`config.mk`:
```
export PLATFORM = ihp-sg13g2
export DESIGN_NAME = fifo_read_logic_flat
export DESIGN_NICKNAME = d
export VERILOG_FILES = /design/src/rtl/fifo_read_logic_if.sv /design/src/rtl/fifo_read_logic.sv /design/src/flat_wrapper.sv
export SDC_FILE = /design/constraint.sdc
export NUM_CORES = 1
export LEC_CHECK = 0
export BUFFER_PORTS_ARGS = -buffer_cell sg13g2_buf_2
export CAP_MARGIN = 20
export CORE_AREA = 18 18 81 84
export CTS_BUF_LIST = sg13g2_buf_8
export DETAILED_ROUTE_END_ITERATION = 10
export DIE_AREA = 0 0 99 102
export GPL_ROUTABILITY_DRIVEN = 0
export PLACE_DENSITY_LB_ADDON = 0.15
export SETUP_SLACK_MARGIN = 0.15
export SLEW_MARGIN = 15
export SYNTH_ARGS = -nofsm -noshare
export SYNTH_HDL_FRONTEND = slang
export SYNTH_SLANG_ARGS = --single-unit
```
`constraint.sdc`:
```
create_clock -name clk -period 1.2 [get_ports clk]
set_clock_uncertainty 0.15 [all_clocks]
set_input_delay 0.24 -clock clk [delete_from_list [all_inputs] [get_ports clk]]
set_output_delay 0.24 -clock clk [all_outputs]
set_load 0.05 [all_outputs]
```
`src/rtl/fifo_read_logic_if.sv`:
```
// rtl/fifo_read_logic_if.sv - read-side handshake bundle between FIFO read logic and its consumer
//
// Purpose: groups the read-domain request, synchronized write pointer and the
//          read logic's outputs into one bundle.
// Ports (signals):
//   rinc          consumer -> read logic  read request, level-sensitive
//   rq2_waddr     consumer -> read logic  synchronized gray write pointer
//   rempty        read logic -> consumer  registered empty flag
//   read_en       read logic -> consumer  read strobe to FIFO memory
//   raddr         read logic -> consumer  memory read address
//   raddr_gray    read logic -> consumer  gray read pointer for the write domain
//   ralmost_empty read logic -> consumer  only with FIFO_READ_ALMOST_EMPTY_EN
//   rlevel        read logic -> consumer  only with FIFO_READ_ALMOST_EMPTY_EN
// Modports: master = consumer side, slave = fifo_read_logic.

interface fifo_read_logic_if #(
    parameter int PTR_SZ = 2
);
    logic              rinc;
    logic [PTR_SZ:0]   rq2_waddr;
    logic              rempty;
    logic              read_en;
    logic [PTR_SZ-1:0] raddr;
    logic [PTR_SZ:0]   raddr_gray;
`ifdef FIFO_READ_ALMOST_EMPTY_EN
    logic              ralmost_empty;
    logic [PTR_SZ:0]   rlevel;

    modport master (
        output rinc, rq2_waddr,
        input  rempty, read_en, raddr, raddr_gray, ralmost_empty, rlevel
    );
    modport slave (
        input  rinc, rq2_waddr,
        output rempty, read_en, raddr, raddr_gray, ralmost_empty, rlevel
    );
`else
    modport master (
        output rinc, rq2_waddr,
        input  rempty, read_en, raddr, raddr_gray
    );
    modport slave (
        input  rinc, rq2_waddr,
        output rempty, read_en, raddr, raddr_gray
    );
`endif
endinterface

```
`src/rtl/fifo_read_logic.sv`:
```
// rtl/fifo_read_logic.sv - read-domain pointer and empty-flag logic for the dual-clock gray FIFO
//
// Purpose: tracks the binary/gray read pointer, produces the read strobe and
//          memory address, and registers the empty flag against the
//          synchronized gray write pointer.
// Ports:
//   clk  read-domain clock, rising edge
//   rst  asynchronous active-low reset
//   rif  fifo_read_logic_if.slave (rinc, rq2_waddr in; rempty, read_en,
//        raddr, raddr_gray out; ralmost_empty, rlevel out with the option)
// Optional feature: FIFO_READ_ALMOST_EMPTY_EN adds the registered fill level
//          and almost-empty flag.

module fifo_read_logic #(
    parameter int PTR_SZ    = 2,
    parameter int AE_THRESH = 1
) (
    input  logic             clk,
    input  logic             rst,
    fifo_read_logic_if.slave rif
);

    typedef enum logic [1:0] {
        S_RST   = 2'd0,
        S_EMPTY = 2'd1,
        S_AVAIL = 2'd2
    } state_e;

    state_e          state_q, state_d;
    logic [PTR_SZ:0] rbin_q, rbin_d;
    logic [PTR_SZ:0] raddr_gray_q, raddr_gray_d;
    logic            rempty_q, rempty_d;
    logic            read_en;

    // Threshold outside 0..depth has no meaning; such a build carries this
    // marker scope so it is easy to spot in the elaborated hierarchy.
    if (AE_THRESH < 0 || AE_THRESH > (1 << PTR_SZ)) begin : g_ae_thresh_out_of_range
    end

    // ---------------- FSM: state register ----------------
    always_ff @(posedge clk or negedge rst) begin
        if (!rst) begin
            state_q <= S_RST;
        end else begin
            state_q <= state_d;
        end
    end

    // ---------------- FSM: next state ----------------
    always_comb begin
        state_d = state_q;
        case (state_q)
            S_RST:   state_d = S_EMPTY;
            S_EMPTY: if (!rempty_d) state_d = S_AVAIL;
            S_AVAIL: if (rempty_d)  state_d = S_EMPTY;
            default: state_d = S_RST;
        endcase
    end

    // ---------------- FSM: outputs ----------------
    // Built only from registered state so the strobe never depends on the
    // asynchronous write pointer.
    always_comb begin
        read_en = rif.rinc & ~rempty_q & (state_q != S_RST);
    end

    // ---------------- pointers and empty flag ----------------
    always_comb begin
        rbin_d       = rbin_q + {{PTR_SZ{1'b0}}, read_en};
        raddr_gray_d = (rbin_d >> 1) ^ rbin_d;
        // Compare the post-read pointer with the current write pointer, so a
        // write landing alongside the last read keeps the FIFO non-empty.
        rempty_d     = (raddr_gray_d == rif.rq2_waddr);
    end

    always_ff @(posedge clk or negedge rst) begin
        if (!rst) begin
            rbin_q       <= '0;
            raddr_gray_q <= '0;
            rempty_q     <= 1'b1;
        end else begin
            rbin_q       <= rbin_d;
            raddr_gray_q <= raddr_gray_d;
            rempty_q     <= rempty_d;
        end
    end

    assign rif.read_en    = read_en;
    assign rif.raddr      = rbin_q[PTR_SZ-1:0];
    assign rif.raddr_gray = raddr_gray_q;
    assign rif.rempty     = rempty_q;

`ifdef FIFO_READ_ALMOST_EMPTY_EN
    localparam logic [PTR_SZ:0] AE_THRESH_P = AE_THRESH[PTR_SZ:0];

    logic [PTR_SZ:0] wbin;
    logic [PTR_SZ:0] rlevel_q, rlevel_d;
    logic            ralmost_empty_q, ralmost_empty_d;

    // Gray to binary: each binary bit is the XOR of all gray bits at or above it.
    always_comb begin
        wbin = '0;
        for (int i = 0; i <= PTR_SZ; i++) begin
            wbin[i] = ^(rif.rq2_waddr >> i);
        end
    end

    always_comb begin
        rlevel_d        = wbin - rbin_d;
        ralmost_empty_d = (rlevel_d <= AE_THRESH_P);
    end

    always_ff @(posedge clk or negedge rst) begin
        if (!rst) begin
            rlevel_q        <= '0;
            ralmost_empty_q <= 1'b1;
        end else begin
            rlevel_q        <= rlevel_d;
            ralmost_empty_q <= ralmost_empty_d;
        end
    end

    assign rif.rlevel        = rlevel_q;
    assign rif.ralmost_empty = ralmost_empty_q;
`endif

endmodule

```
`src/flat_wrapper.sv`:
```
// flat-port wrapper written by rule: the top's interface ports become plain ports
module fifo_read_logic_flat 
#(
    parameter int PTR_SZ    = 2,
    parameter int AE_THRESH = 1
)
  (clk, rst, rif_rinc, rif_rq2_waddr, rif_rempty, rif_read_en, rif_raddr, rif_raddr_gray);
  fifo_read_logic_if #(.PTR_SZ(PTR_SZ)) rif_i ();
  input  logic clk;
  input  logic rst;
  input wire logic [$bits(rif_i.rinc)-1:0] rif_rinc;
  input wire logic [$bits(rif_i.rq2_waddr)-1:0] rif_rq2_waddr;
  output wire logic [$bits(rif_i.rempty)-1:0] rif_rempty;
  output wire logic [$bits(rif_i.read_en)-1:0] rif_read_en;
  output wire logic [$bits(rif_i.raddr)-1:0] rif_raddr;
  output wire logic [$bits(rif_i.raddr_gray)-1:0] rif_raddr_gray;
  assign rif_i.rinc = rif_rinc;
  assign rif_i.rq2_waddr = rif_rq2_waddr;
  assign rif_rempty = rif_i.rempty;
  assign rif_read_en = rif_i.read_en;
  assign rif_raddr = rif_i.raddr;
  assign rif_raddr_gray = rif_i.raddr_gray;
  fifo_read_logic #(.PTR_SZ(PTR_SZ), .AE_THRESH(AE_THRESH)) u_core (.clk(clk), .rst(rst), .rif(rif_i));
endmodule
```
After elaboration in Yosys (flattened, before gate mapping)
Index checks and enable logic that the tools add are counted.
{ "word_totals": {"register_bits": 9, "elab_cells": 20, "output_inout_bits": 7, "input_bits": 6} }
{ "op_classes": {"reduce_logical": 3, "addsub": 1, "n_mux": 3, "bitwise": 4, "n_eq_ne": 5} }
{ "ops": {"columns": ["cell", "n"], "rows": [
  ["$pmux 2 s3", 1],
  ["$mux 2", 2],
  ["$add 3x1->3", 1],
  ["$eq 3x3->1", 1],
  ["$xor 2x3->3", 1],
  ["$and 1x1->1", 2],
  ["$eq 2x1->1 const B", 1],
  ["$eq 2x2->1 const B", 1],
  ["$logic_not 2->1", 1],
  ["$ne 2x1->1 const B", 1],
  ["$ne 2x2->1 const B", 1],
  ["$reduce_and 2->1", 1],
  ["$reduce_bool 2->1", 1],
  ["$not 1->1", 1]
]} }

Logic depth before layout (Yosys ltp)
Gate-level depths: netlist (run 1).
{ "depth": {"ltp_word": 8, "ltp_mapped": 6, "depth_no_buf": 6} }

Worst setup path after synthesis (run 1)
Ideal clock, no wire load.
{ "synth_timing": {"kind": "reg-to-reg", "start": "register u_core.rbin_q[0]", "end": "register u_core.state_q[1]", "path_stages_with_launch": 6, "path_buffers": 0, "synth_period_minus_slack_ns": 1.328, "setup_slack_ns": -0.128, "setup_ns": 0.117, "arrival_time_ns": 1.062, "required_ns": 0.933, "path_cell_list": "dfrbpq_1 -> nand3_1 -> xor2_1 -> mux2_1 -> a22oi_1 -> and2_1"} }
{ "synth_via": {"elab_chain_len": 5, "elab_cells_between_ends": 6, "cone_classes": "add/sub: 1; eq/ne: 3; bitwise: 1; reduce/logical: 1"} }
{ "synth_lines": {"columns": ["element", "line_no", "source"], "rows": [
  ["start, declared", "fifo_read_logic.sv:30", "logic [PTR_SZ:0] rbin_q, rbin_d;"],
  ["start signal, assigned", "fifo_read_logic.sv:82", "rbin_q <= rbin_d;"],
  ["$add 3x1->3 (*)", "fifo_read_logic.sv:69", "rbin_d = rbin_q + {{PTR_SZ{1'b0}}, read_en};"],
  ["$xor 2x3->3 (*)", "fifo_read_logic.sv:70", "raddr_gray_d = (rbin_d >> 1) ^ rbin_d;"],
  ["$eq 3x3->1 (*)", "fifo_read_logic.sv:73", "rempty_d = (raddr_gray_d == rif.rq2_waddr);"],
  ["$ne 2x1->1 (no line) / $ne 2x2->1 (equally long branches)", null, null],
  ["$reduce_and 2->1 (no line) (*)", null, null],
  ["end signal, assigned", "fifo_read_logic.sv:45", "state_q <= state_d;"],
  ["end, declared", "fifo_read_logic.sv:29", "state_e state_q, state_d;"]
]} }
Every way passes the cells marked *; elsewhere a longest branch is shown, timed or not.
A chain may end at the register's enable or synchronous reset.

Worst setup path after layout (run 1)
{ "layout_timing": {"start": "register u_core.state_q[0]", "end": "register u_core.state_q[1]"} }
{ "layout_via": {"elab_chain_len": 7, "elab_cells_between_ends": 12, "cone_classes": "add/sub: 1; eq/ne: 5; mux: 1; bitwise: 2; reduce/logical: 3"} }
{ "layout_lines": {"columns": ["element", "line_no", "source"], "rows": [
  ["$reduce_bool 2->1", "fifo_read_logic.sv:64", "read_en = rif.rinc & ~rempty_q & (state_q != S_RST);"],
  ["$and 1x1->1", "fifo_read_logic.sv:64", null],
  ["$add 3x1->3", "fifo_read_logic.sv:69", null],
  ["$xor 2x3->3", "fifo_read_logic.sv:70", null],
  ["$eq 3x3->1", "fifo_read_logic.sv:73", null],
  ["$ne 2x1->1 (no line) / $ne 2x2->1 (equally long branches)", null, null],
  ["$reduce_and 2->1 (no line)", null, null]
]} }
Parallel ways exist; a longest one is shown, timed or not.

==> impl_metrics.csv, run 1 <==
group,metric,value,unit
outcome,outcome,"complete, but fails checks",
outcome,violations,"negative setup slack",
floorplan,coreArea,4010,um2
route,ant_nets,0,
global_route,grt_pass1_wl,2.06,mm
synthesis,ys_top_cells_by_area,"dfrbpq_1 54%, xnor2_1 10%, xor2_1 8.1%, and2_1 6.3%, mux2_1 5.0%",
critical_path,worstPathMaxFanout,3,
floorplan,start_util,0.180,
final_layout,multi_input_area,334,um2
placed_design,dp_cells,58,
final_layout,final-seq-area,394,um2
placed_design,dp_slack,-0.206,ns
sta,finalMaxSlewViolations,0,
sta,setup_ws,-0.0473,ns
global_route,grt_pass1_vias,341,
global_route,grt_start_max_net_pins,9,
critical_path,r2r-start,"u_core.state_q[0]",
synthesis,yosysTopAreaCell,"dfrbpq_1",
final_layout,antenna_cells,0,
route,wl,1.27,mm
hold_path,hold_start,"u_core.rif.raddr_gray[2]",
floorplan,rows,17,
synthesis,ys_seq_elements,8,
route,dr_wl_metal4,0,um
sta,tightest_slew,0.156,ns
clock_network,clockBufferDepth,2,
sta,rsz0062_at_grt,"true",
global_route,use_metal4,0,
global_route,use_metal2,0.0531,
placed_design,hpwl,1.04,mm
final_layout,drive_gt1_frac,0.359,
critical_path,cp-end-kind,"register",
synthesis,synth_cell_types,14,
critical_path,reg2reg_to,"u_core.state_q[1]",
sta,drv_fanout,0,
sta,setup_viol_count_final,3,
final_layout,nets,71,
floorplan,pin_count,13,
pwr,switching_share,0.322,
final_layout,layout-area-overhead-vs-synth,41.8,%
pwr,pwr-share-clk,0.164,
global_route,antenna_found_initial,0,
pwr,powerDensity,1540,nW/um2
clock_network,cts.reportedPaths.clkPinSlew,0.02,ns
clock_network,clock_latency,0.12,ns
sta,post-route-min-period,1.25,ns
global_route,grt-busiest-layer,"Metal2",
clock_network,cts-buffers-inserted,3,
placed_design,portBuffers,12,
synthesis,yosysSeqAreaShare,0.544,
route,drc,0,
critical_path,required,1.06,ns
critical_path,rr_worst_depth,7,
floorplan,nWellTaps,0,
critical_path,rrSetupSlack,-0.05,ns
sta,hold_viol,0,
global_route,gr-usage-all-layers,0.0202,
global_route,gr-usage-metal3,0.0301,
hold_path,hp-class,"register to register",
route,vias,284,
critical_path,arrival,1.10,ns
final_layout,final_common_cell,"buf_2",
critical_path,startpoint_type,"register",
final_layout,fillers,305,
clock_network,htree_levels,1,
pwr,p_seq_frac,0.398,
synthesis,synth_nets,43,
route,viasPerCell,4.44,
pwr,p_leak,187,nW
synthesis,yosys_warnings,1,
clock_network,ctsHoldBuffers,0,
route,drt_iter0_markers,8,
clock_network,cts_root_buf,"buf_8",
synthesis,synth.top_cell.area_share,0.544,
pwr,combinationalPowerShare,0.438,
final_layout,mostFrequentLayoutCells,"12 x buf_2, 9 x buf_1, 7 x dfrbpq_1",
floorplan,dieHeight,102,um
sta,whs,0.208,ns
synthesis,syn_inst,37,
clock_network,cts_tree,"done",
sta,maxSlewHeadroom,0.938,
hold_path,min_to,"u_core.rif.raddr_gray[2]",
floorplan,die_w,99,um
pwr,p_switching,505,uW
final_layout,stdcell_count,64,
hold_path,min_path_cells,1,
route,wl_metal2,774,um
global_route,overflow,0,
critical_path,worstSetupPathType,"register to register",
synthesis,synth.cell_area,720,um2
sta,period_share,1.04,
run,maxCapViolations,0,
sta,fmax,802,MHz
route,wl_per_cell,19.8,um
route,wl_metal3,495,um
synthesis,avgSynthCellArea,19.5,um2
route,firstDrtPassIters,2,
floorplan,dieArea,10100,um2
pwr,ir_drop,4460,uV
clock_network,cts_sinks,8,
pwr,internal_power,1.07,mW
metal layers:
metal / vias to the layer above / share of wire
Metal1: 180 / -
Metal2: 104 / 0.61
Metal3: 0 / 0.39
Metal4: 0 / 0
Metal5: - / 0
cells in the mapped netlist (all sizes together):
| cell type | count |
|---|---|
| or2 | 1 |
| xnor2 | 5 |
| nor2 | 2 |
| and2 | 6 |
| a22oi | 1 |
| xor2 | 4 |
| inv | 1 |
| o21ai | 1 |
| nand3 | 2 |
| dfrbpq | 8 |
| a21oi | 1 |
| nor2b | 3 |
| mux2 | 2 |
logic make-up after synthesis:
kind of cell	synth area share
compound gates	0.0403
simple gates	0.176
mux	0.0504
buf+inv	0.00756
xor+xnor	0.181
flops	0.544
per-stage QoR:
step                setup TNS (ns)   util  total power, mW  area [um2]
finish                     -0.0995  0.255             1.57        1020
global route                -0.353  0.255             1.66        1020
CTS                         -0.160  0.252             1.58        1010
detailed placement          -0.581  0.224             1.27         896
global placement            -0.664  0.224             1.27         896
floorplan                  -0.0786      -             1.06         722
worst max-delay path: stages, from the launching register on:
cell	delay, ns
dfrbpq_1	0.17
or2_2	0.14
nand3_1	0.04
buf_4	0.10
xor2_1	0.11
mux2_1	0.17
a22oi_1	0.13
and2_1	0.12
timing repair:
item | 4_1_cts | 5_1_grt
pin swaps | 2 | 5
gates resized for setup | 4 | 2
setup buffers | 2 | 0
setup endpoints to repair | 5 | 6
area by class of cell:
class                   instances  area share
clock buffers                   3      0.0693
clock inverters                 1     0.00533
inverters                       1     0.00533
multi-input cells              28       0.327
flip-flops and latches          8       0.385
repair buffers                 23       0.208
flip-flops by register name, indices dropped and copies added (netlist names):
name	cells
u_core.rbin_q	2
u_core.rif.raddr_gray	3
u_core.rif.rempty	1
u_core.state_q	2
power by group through the flow:
stage / Combinational [mW] / Sequential, mW / Clock (mW)
2_1_floorplan: 0.298 / 0.767 / 0
3_3_place_gp: 0.646 / 0.629 / 0
3_5_place_dp: 0.641 / 0.629 / 0
4_1_cts: 0.690 / 0.628 / 0.264
5_1_grt: 0.747 / 0.643 / 0.274
6_report: 0.688 / 0.625 / 0.258
how the worst max path moves through the flow:
| stage | from | to | slack [ns] | cells after the start |
|---|---|---|---|---|
| final | u_core.state_q[0] | u_core.state_q[1] | -0.05 | 7 |
| after global routing | u_core.state_q[1] | u_core.state_q[1] | -0.13 | 7 |
| after CTS | u_core.state_q[1] | u_core.state_q[1] | -0.07 | 7 |
| after detailed placement | rif_rinc | u_core.state_q[1] | -0.21 | 7 |
| after global placement | rif_rinc | u_core.state_q[1] | -0.23 | 7 |
| after floorplan | rif_rinc | u_core.state_q[1] | -0.05 | 6 |
Note: power is estimated with default switching activity, not from simulation.
==> inputs of run 2 (changes only) <==
- RECOVER_POWER: unset -> 25
==> run 2 against run 1 <==
  * Via count unchanged
  * Fmax did not move
  * Sequential power hardly changed
  * The run still ends with negative setup slack unresolved
==> impl_metrics.csv, run 2 (synthesis results as in run 1) <==
group,metric,value,unit
clock_network,cts-buffers-inserted,3,
placed_design,hpwl,1.04,mm
floorplan,start_util,0.180,
floorplan,rows,17,
clock_network,cts_root_buf,"buf_8",
placed_design,portBuffers,12,
route,wl_per_cell,19.9,um
global_route,antenna_found_initial,0,
critical_path,cp-end-kind,"register",
outcome,outcome,"complete, but fails checks",
floorplan,die_w,99,um
clock_network,cts.reportedPaths.clkPinSlew,0.02,ns
sta,maxSlewHeadroom,0.912,
clock_network,ctsHoldBuffers,0,
clock_network,cts_tree,"done",
route,firstDrtPassIters,2,
sta,rsz0062_at_grt,"true",
critical_path,startpoint_type,"register",
final_layout,drive_gt1_frac,0.344,
pwr,p_seq_frac,0.398,
sta,tightest_slew,0.220,ns
critical_path,worstPathMaxFanout,3,
floorplan,nWellTaps,0,
sta,setup_ws,-0.0473,ns
pwr,switching_share,0.322,
floorplan,pin_count,13,
critical_path,required,1.06,ns
sta,period_share,1.04,
final_layout,mostFrequentLayoutCells,"11 x buf_2, 10 x buf_1, 7 x dfrbpq_1",
pwr,combinationalPowerShare,0.438,
sta,setup_viol_count_final,3,
route,viasPerCell,4.44,
route,ant_nets,0,
route,wl,1.27,mm
critical_path,arrival,1.10,ns
clock_network,htree_levels,1,
route,vias,284,
final_layout,post-route-util,0.254,
critical_path,worstSetupPathType,"register to register",
pwr,p_switching,506,uW
global_route,gr-usage-all-layers,0.0202,
sta,drv_fanout,0,
global_route,grt_start_max_net_pins,9,
sta,hold_viol,0,
global_route,overflow,0,
run,maxCapViolations,0,
global_route,grt_pass1_vias,341,
pwr,powerDensity,1540,nW/um2
pwr,p_leak,187,nW
final_layout,largest_reg_flops,3,
sta,fmax,802,MHz
pwr,ir_drop,4460,uV
clock_network,clockBufferDepth,2,
placed_design,dp_slack,-0.206,ns
pwr,pwr-share-clk,0.165,
floorplan,coreArea,4010,um2
final_layout,nets,71,
global_route,grt_pass1_wl,2.06,mm
final_layout,fillers,304,
floorplan,dieArea,10100,um2
route,drt_iter0_markers,8,
route,drc,0,
pwr,internal_power,1.06,mW
sta,finalMaxSlewViolations,0,
floorplan,dieHeight,102,um
clock_network,clock_latency,0.12,ns
sta,post-route-min-period,1.25,ns
outcome,violations,"negative setup slack",
final_layout,antenna_cells,0,
final_layout,layout-area-overhead-vs-synth,41.6,%
clock_network,cts_sinks,8,
final_layout,final_common_cell,"buf_2",
hold_path,hp-class,"register to register",
==> run 2: cell types whose count changed in the layout (fill, tap and decap cells not counted) <==
| cell | before | now |
|---|---|---|
| buf_2 | 12 | 11 |
| buf_1 | 9 | 10 |
==> run 2: worst paths after layout <==
kind / start / to / slack, ns / cells past startpoint
worst max-delay path: u_core.state_q[0] / u_core.state_q[1] / -0.05 / 7
worst min-delay path: u_core.rif.raddr_gray[2] / u_core.rif.raddr_gray[2] / 0.21 / 1
worst max register to register: u_core.state_q[0] / u_core.state_q[1] / -0.05 / 7
worst min register to register: u_core.rif.raddr_gray[2] / u_core.rif.raddr_gray[2] / 0.21 / 1
max in group asynchronous: rst / u_core.rif.rempty / 0.56 / 1
min in group asynchronous: rst / u_core.rbin_q[1] / 0.32 / 1
==> run 2: routing by layer <==
metal | global-route usage | vias up | routed length [um]
Metal1 | - | 180 | -
Metal3 | 0.0301 | 0 | 493
Metal4 | 0 | 0 | 0
Metal2 | 0.0531 | 104 | 780
Metal5 | 0 | - | 0
==> run 2: power by group through the flow <==
stage	clock network (mW)	registers, mW	logic (mW)
global route	0.274	0.643	0.746
detailed placement	0	0.629	0.641
CTS	0.264	0.628	0.690
finish	0.259	0.625	0.687
global placement	0	0.629	0.646
floorplan	0	0.767	0.298
==> run 2: stage by stage <==
step	cell area (um2)	hold WS, ns	setup TNS (ns)	instances	total power [mW]
6_report	1020	0.208	-0.0995	64	1.57
3_5_place_dp	896	0.209	-0.581	58	1.27
3_3_place_gp	896	0.209	-0.664	58	1.27
5_1_grt	1020	0.243	-0.353	64	1.66
4_1_cts	1010	0.217	-0.160	64	1.58
2_1_floorplan	722	0.174	-0.0786	37	1.06
==> run 2: cell type report <==
cell class              count  area [um2]  share of cell area
multi-input cells          28         334               0.327
repair buffers             23         210               0.206
clock buffers               3        70.8              0.0694
clock inverters             1        5.44             0.00534
flip-flops and latches      8         394               0.386
inverters                   1        5.44             0.00534
==> run 2: repair_timing <==
action                                 4_1_cts  5_1_grt
resized for setup                            4        2
setup buffers                                2        0
setup endpoints to repair                    5        6
endpoints found under the hold margin        0        0
pin swaps                                    2        5
==> run 2: critical path: stages (launching register included) <==
cell and delay, ns:
dfrbpq_1 0.17, or2_2 0.14, nand3_1 0.04, buf_4 0.10
xor2_1 0.11, mux2_1 0.17, a22oi_1 0.13, and2_1 0.12
==> inputs of run 3 (changes only) <==
- CAP_MARGIN: 20 -> 10
- CTS_BUF_LIST: sg13g2_buf_8 -> sg13g2_buf_4 sg13g2_buf_8
==> run 3 against run 2 <==
  * Design area is 0.18% higher
  * Clock power is 41% lower
  * Count of clock-buffer cells in the layout stayed put
  * Power is 3.6% lower
  * Die area stayed put
  * Sequential cell count stayed put
  * Setup slack worse by 0.0062 ns
  * Non-clock buffer count stayed put
  * Global-route usage is 0.073 points lower
  * Critical endpoint unchanged
  * The run still ends with negative setup slack unresolved
  * Largest power group unchanged
  * First-iteration DRC count stayed put
  * Register-to-register slack hardly changed
  * Critical path depth stayed put
==> impl_metrics.csv, run 3 (synthesis results as in run 1) <==
group,metric,value,unit
route,wl,1.26,mm
critical_path,r2r-start,"u_core.state_q[0]",
critical_path,cp-end-kind,"register",
clock_network,cts_tree,"done",
critical_path,arrival,1.15,ns
sta,drv_fanout,0,
clock_network,clock_latency,0.16,ns
critical_path,rr_worst_depth,7,
global_route,overflow,0,
final_layout,antenna_cells,0,
global_route,grt_start_max_net_pins,9,
outcome,violations,"negative setup slack",
global_route,grt_pass1_vias,339,
sta,period_share,1.04,
sta,setup_viol_count_final,3,
clock_network,cts_root_buf,"buf_4",
sta,maxSlewHeadroom,0.913,
sta,setup_ws,-0.0535,ns
sta,rsz0062_at_grt,"true",
clock_network,cts.reportedPaths.clkPinSlew,0.04,ns
route,ant_nets,0,
route,wl_per_cell,19.6,um
global_route,grt_pass1_wl,2.03,mm
global_route,antenna_found_initial,0,
critical_path,startpoint_type,"register",
final_layout,nets,71,
clock_network,cts_sinks,8,
clock_network,cts-buffers-inserted,3,
sta,hold_viol,0,
route,drt_iter0_markers,8,
floorplan,nWellTaps,0,
final_layout,fillers,300,
critical_path,required,1.10,ns
critical_path,worstSetupPathType,"register to register",
global_route,gr-usage-all-layers,0.0195,
placed_design,portBuffers,12,
final_layout,mostFrequentLayoutCells,"10 x buf_1, 8 x buf_2, 6 x buf_4",
floorplan,die_w,99,um
hold_path,hp-class,"register to register",
pwr,p_leak,188,nW
route,drc,0,
sta,fmax,798,MHz
sta,whs,0.176,ns
floorplan,dieHeight,102,um
final_layout,final_common_cell,"buf_1",
critical_path,worstPathMaxFanout,3,
hold_path,min_path_cells,1,
run,maxCapViolations,0,
sta,finalMaxSlewViolations,0,
sta,post-route-min-period,1.25,ns
outcome,outcome,"complete, but fails checks",
floorplan,dieArea,10100,um2
clock_network,htree_levels,1,
pwr,ir_drop,9880,uV
floorplan,coreArea,4010,um2
clock_network,clockBufferDepth,2,
route,firstDrtPassIters,2,
clock_network,ctsHoldBuffers,0,
final_layout,final_area,1020,um2
route,viasPerCell,4.47,
pwr,powerDensity,1480,nW/um2
critical_path,rrSetupSlack,-0.05,ns
hold_path,hold_start,"u_core.rif.raddr_gray[2]",
route,vias,286,
final_layout,largest_reg_flops,3,
final_layout,drive_gt1_frac,0.375,
floorplan,start_util,0.180,
placed_design,placed_area,896,um2
critical_path,reg2reg_to,"u_core.state_q[1]",
floorplan,pin_count,13,
placed_design,hpwl,1.04,mm
final_layout,layout-area-overhead-vs-synth,41.8,%
floorplan,rows,17,
sta,tightest_slew,0.217,ns
hold_path,min_to,"u_core.rif.raddr_gray[2]",
-- run 3: final cells by class --
type / instances / area, um2 / share of cell area
clock buffers: 3 / 43.5 / 0.0426
clock inverters: 1 / 5.44 / 0.00533
inverters: 1 / 5.44 / 0.00533
multi-input cells: 28 / 334 / 0.327
flip-flops and latches: 8 / 397 / 0.389
repair buffers: 23 / 236 / 0.231
-- run 3: worst max path at each step --
stage	end	slack (ns)	start
after detailed placement	u_core.state_q[1]	-0.21	rif_rinc
after floorplan	u_core.state_q[1]	-0.05	rif_rinc
after global placement	u_core.state_q[1]	-0.23	rif_rinc
after global routing	u_core.state_q[1]	-0.13	u_core.state_q[1]
after CTS	u_core.state_q[1]	-0.07	u_core.state_q[1]
final	u_core.state_q[1]	-0.05	u_core.state_q[0]
-- run 3: per-stage QoR --
stage          cells   util  TNS [ns]  worst slack, ns  power (mW)
2_1_floorplan     37      -   -0.0786          -0.0480        1.06
3_3_place_gp      58  0.224    -0.664           -0.232        1.27
3_5_place_dp      58  0.224    -0.581           -0.206        1.27
4_1_cts           64  0.246    -0.170          -0.0700        1.47
5_1_grt           64  0.255    -0.364           -0.134        1.60
6_report          64  0.255    -0.117          -0.0535        1.51
-- run 3: power by group --
part | switching, mW | internal (mW) | total, mW
Combinational | 0.374 | 0.354 | 0.728
Clock | 0.0599 | 0.0938 | 0.154
Sequential | 0.0644 | 0.568 | 0.632
-- run 3: routing by layer --
metal	routed length (um)	GRT usage	vias to the layer above	part of all wire
Metal1	-	-	180	-
Metal2	759	0.0512	106	0.60
Metal3	495	0.0290	0	0.39
Metal4	0	0	0	0
Metal5	0	0	-	0
-- run 3: timing repair --
| action | in CTS | in global routing |
|---|---|---|
| hold endpoints to repair | 0 | 0 |
| setup buffers | 2 | 0 |
| pin swaps | 2 | 5 |
| gates resized for setup | 4 | 8 |
| setup endpoints to repair | 5 | 9 |
-- run 3: critical path, cell delays in order, from the launching register on --
cell and delay [ns]:
dfrbpq_1 0.17, or2_2 0.14, nand3_1 0.05, buf_4 0.10
xor2_1 0.11, mux2_1 0.17, a22oi_1 0.13, and2_1 0.12
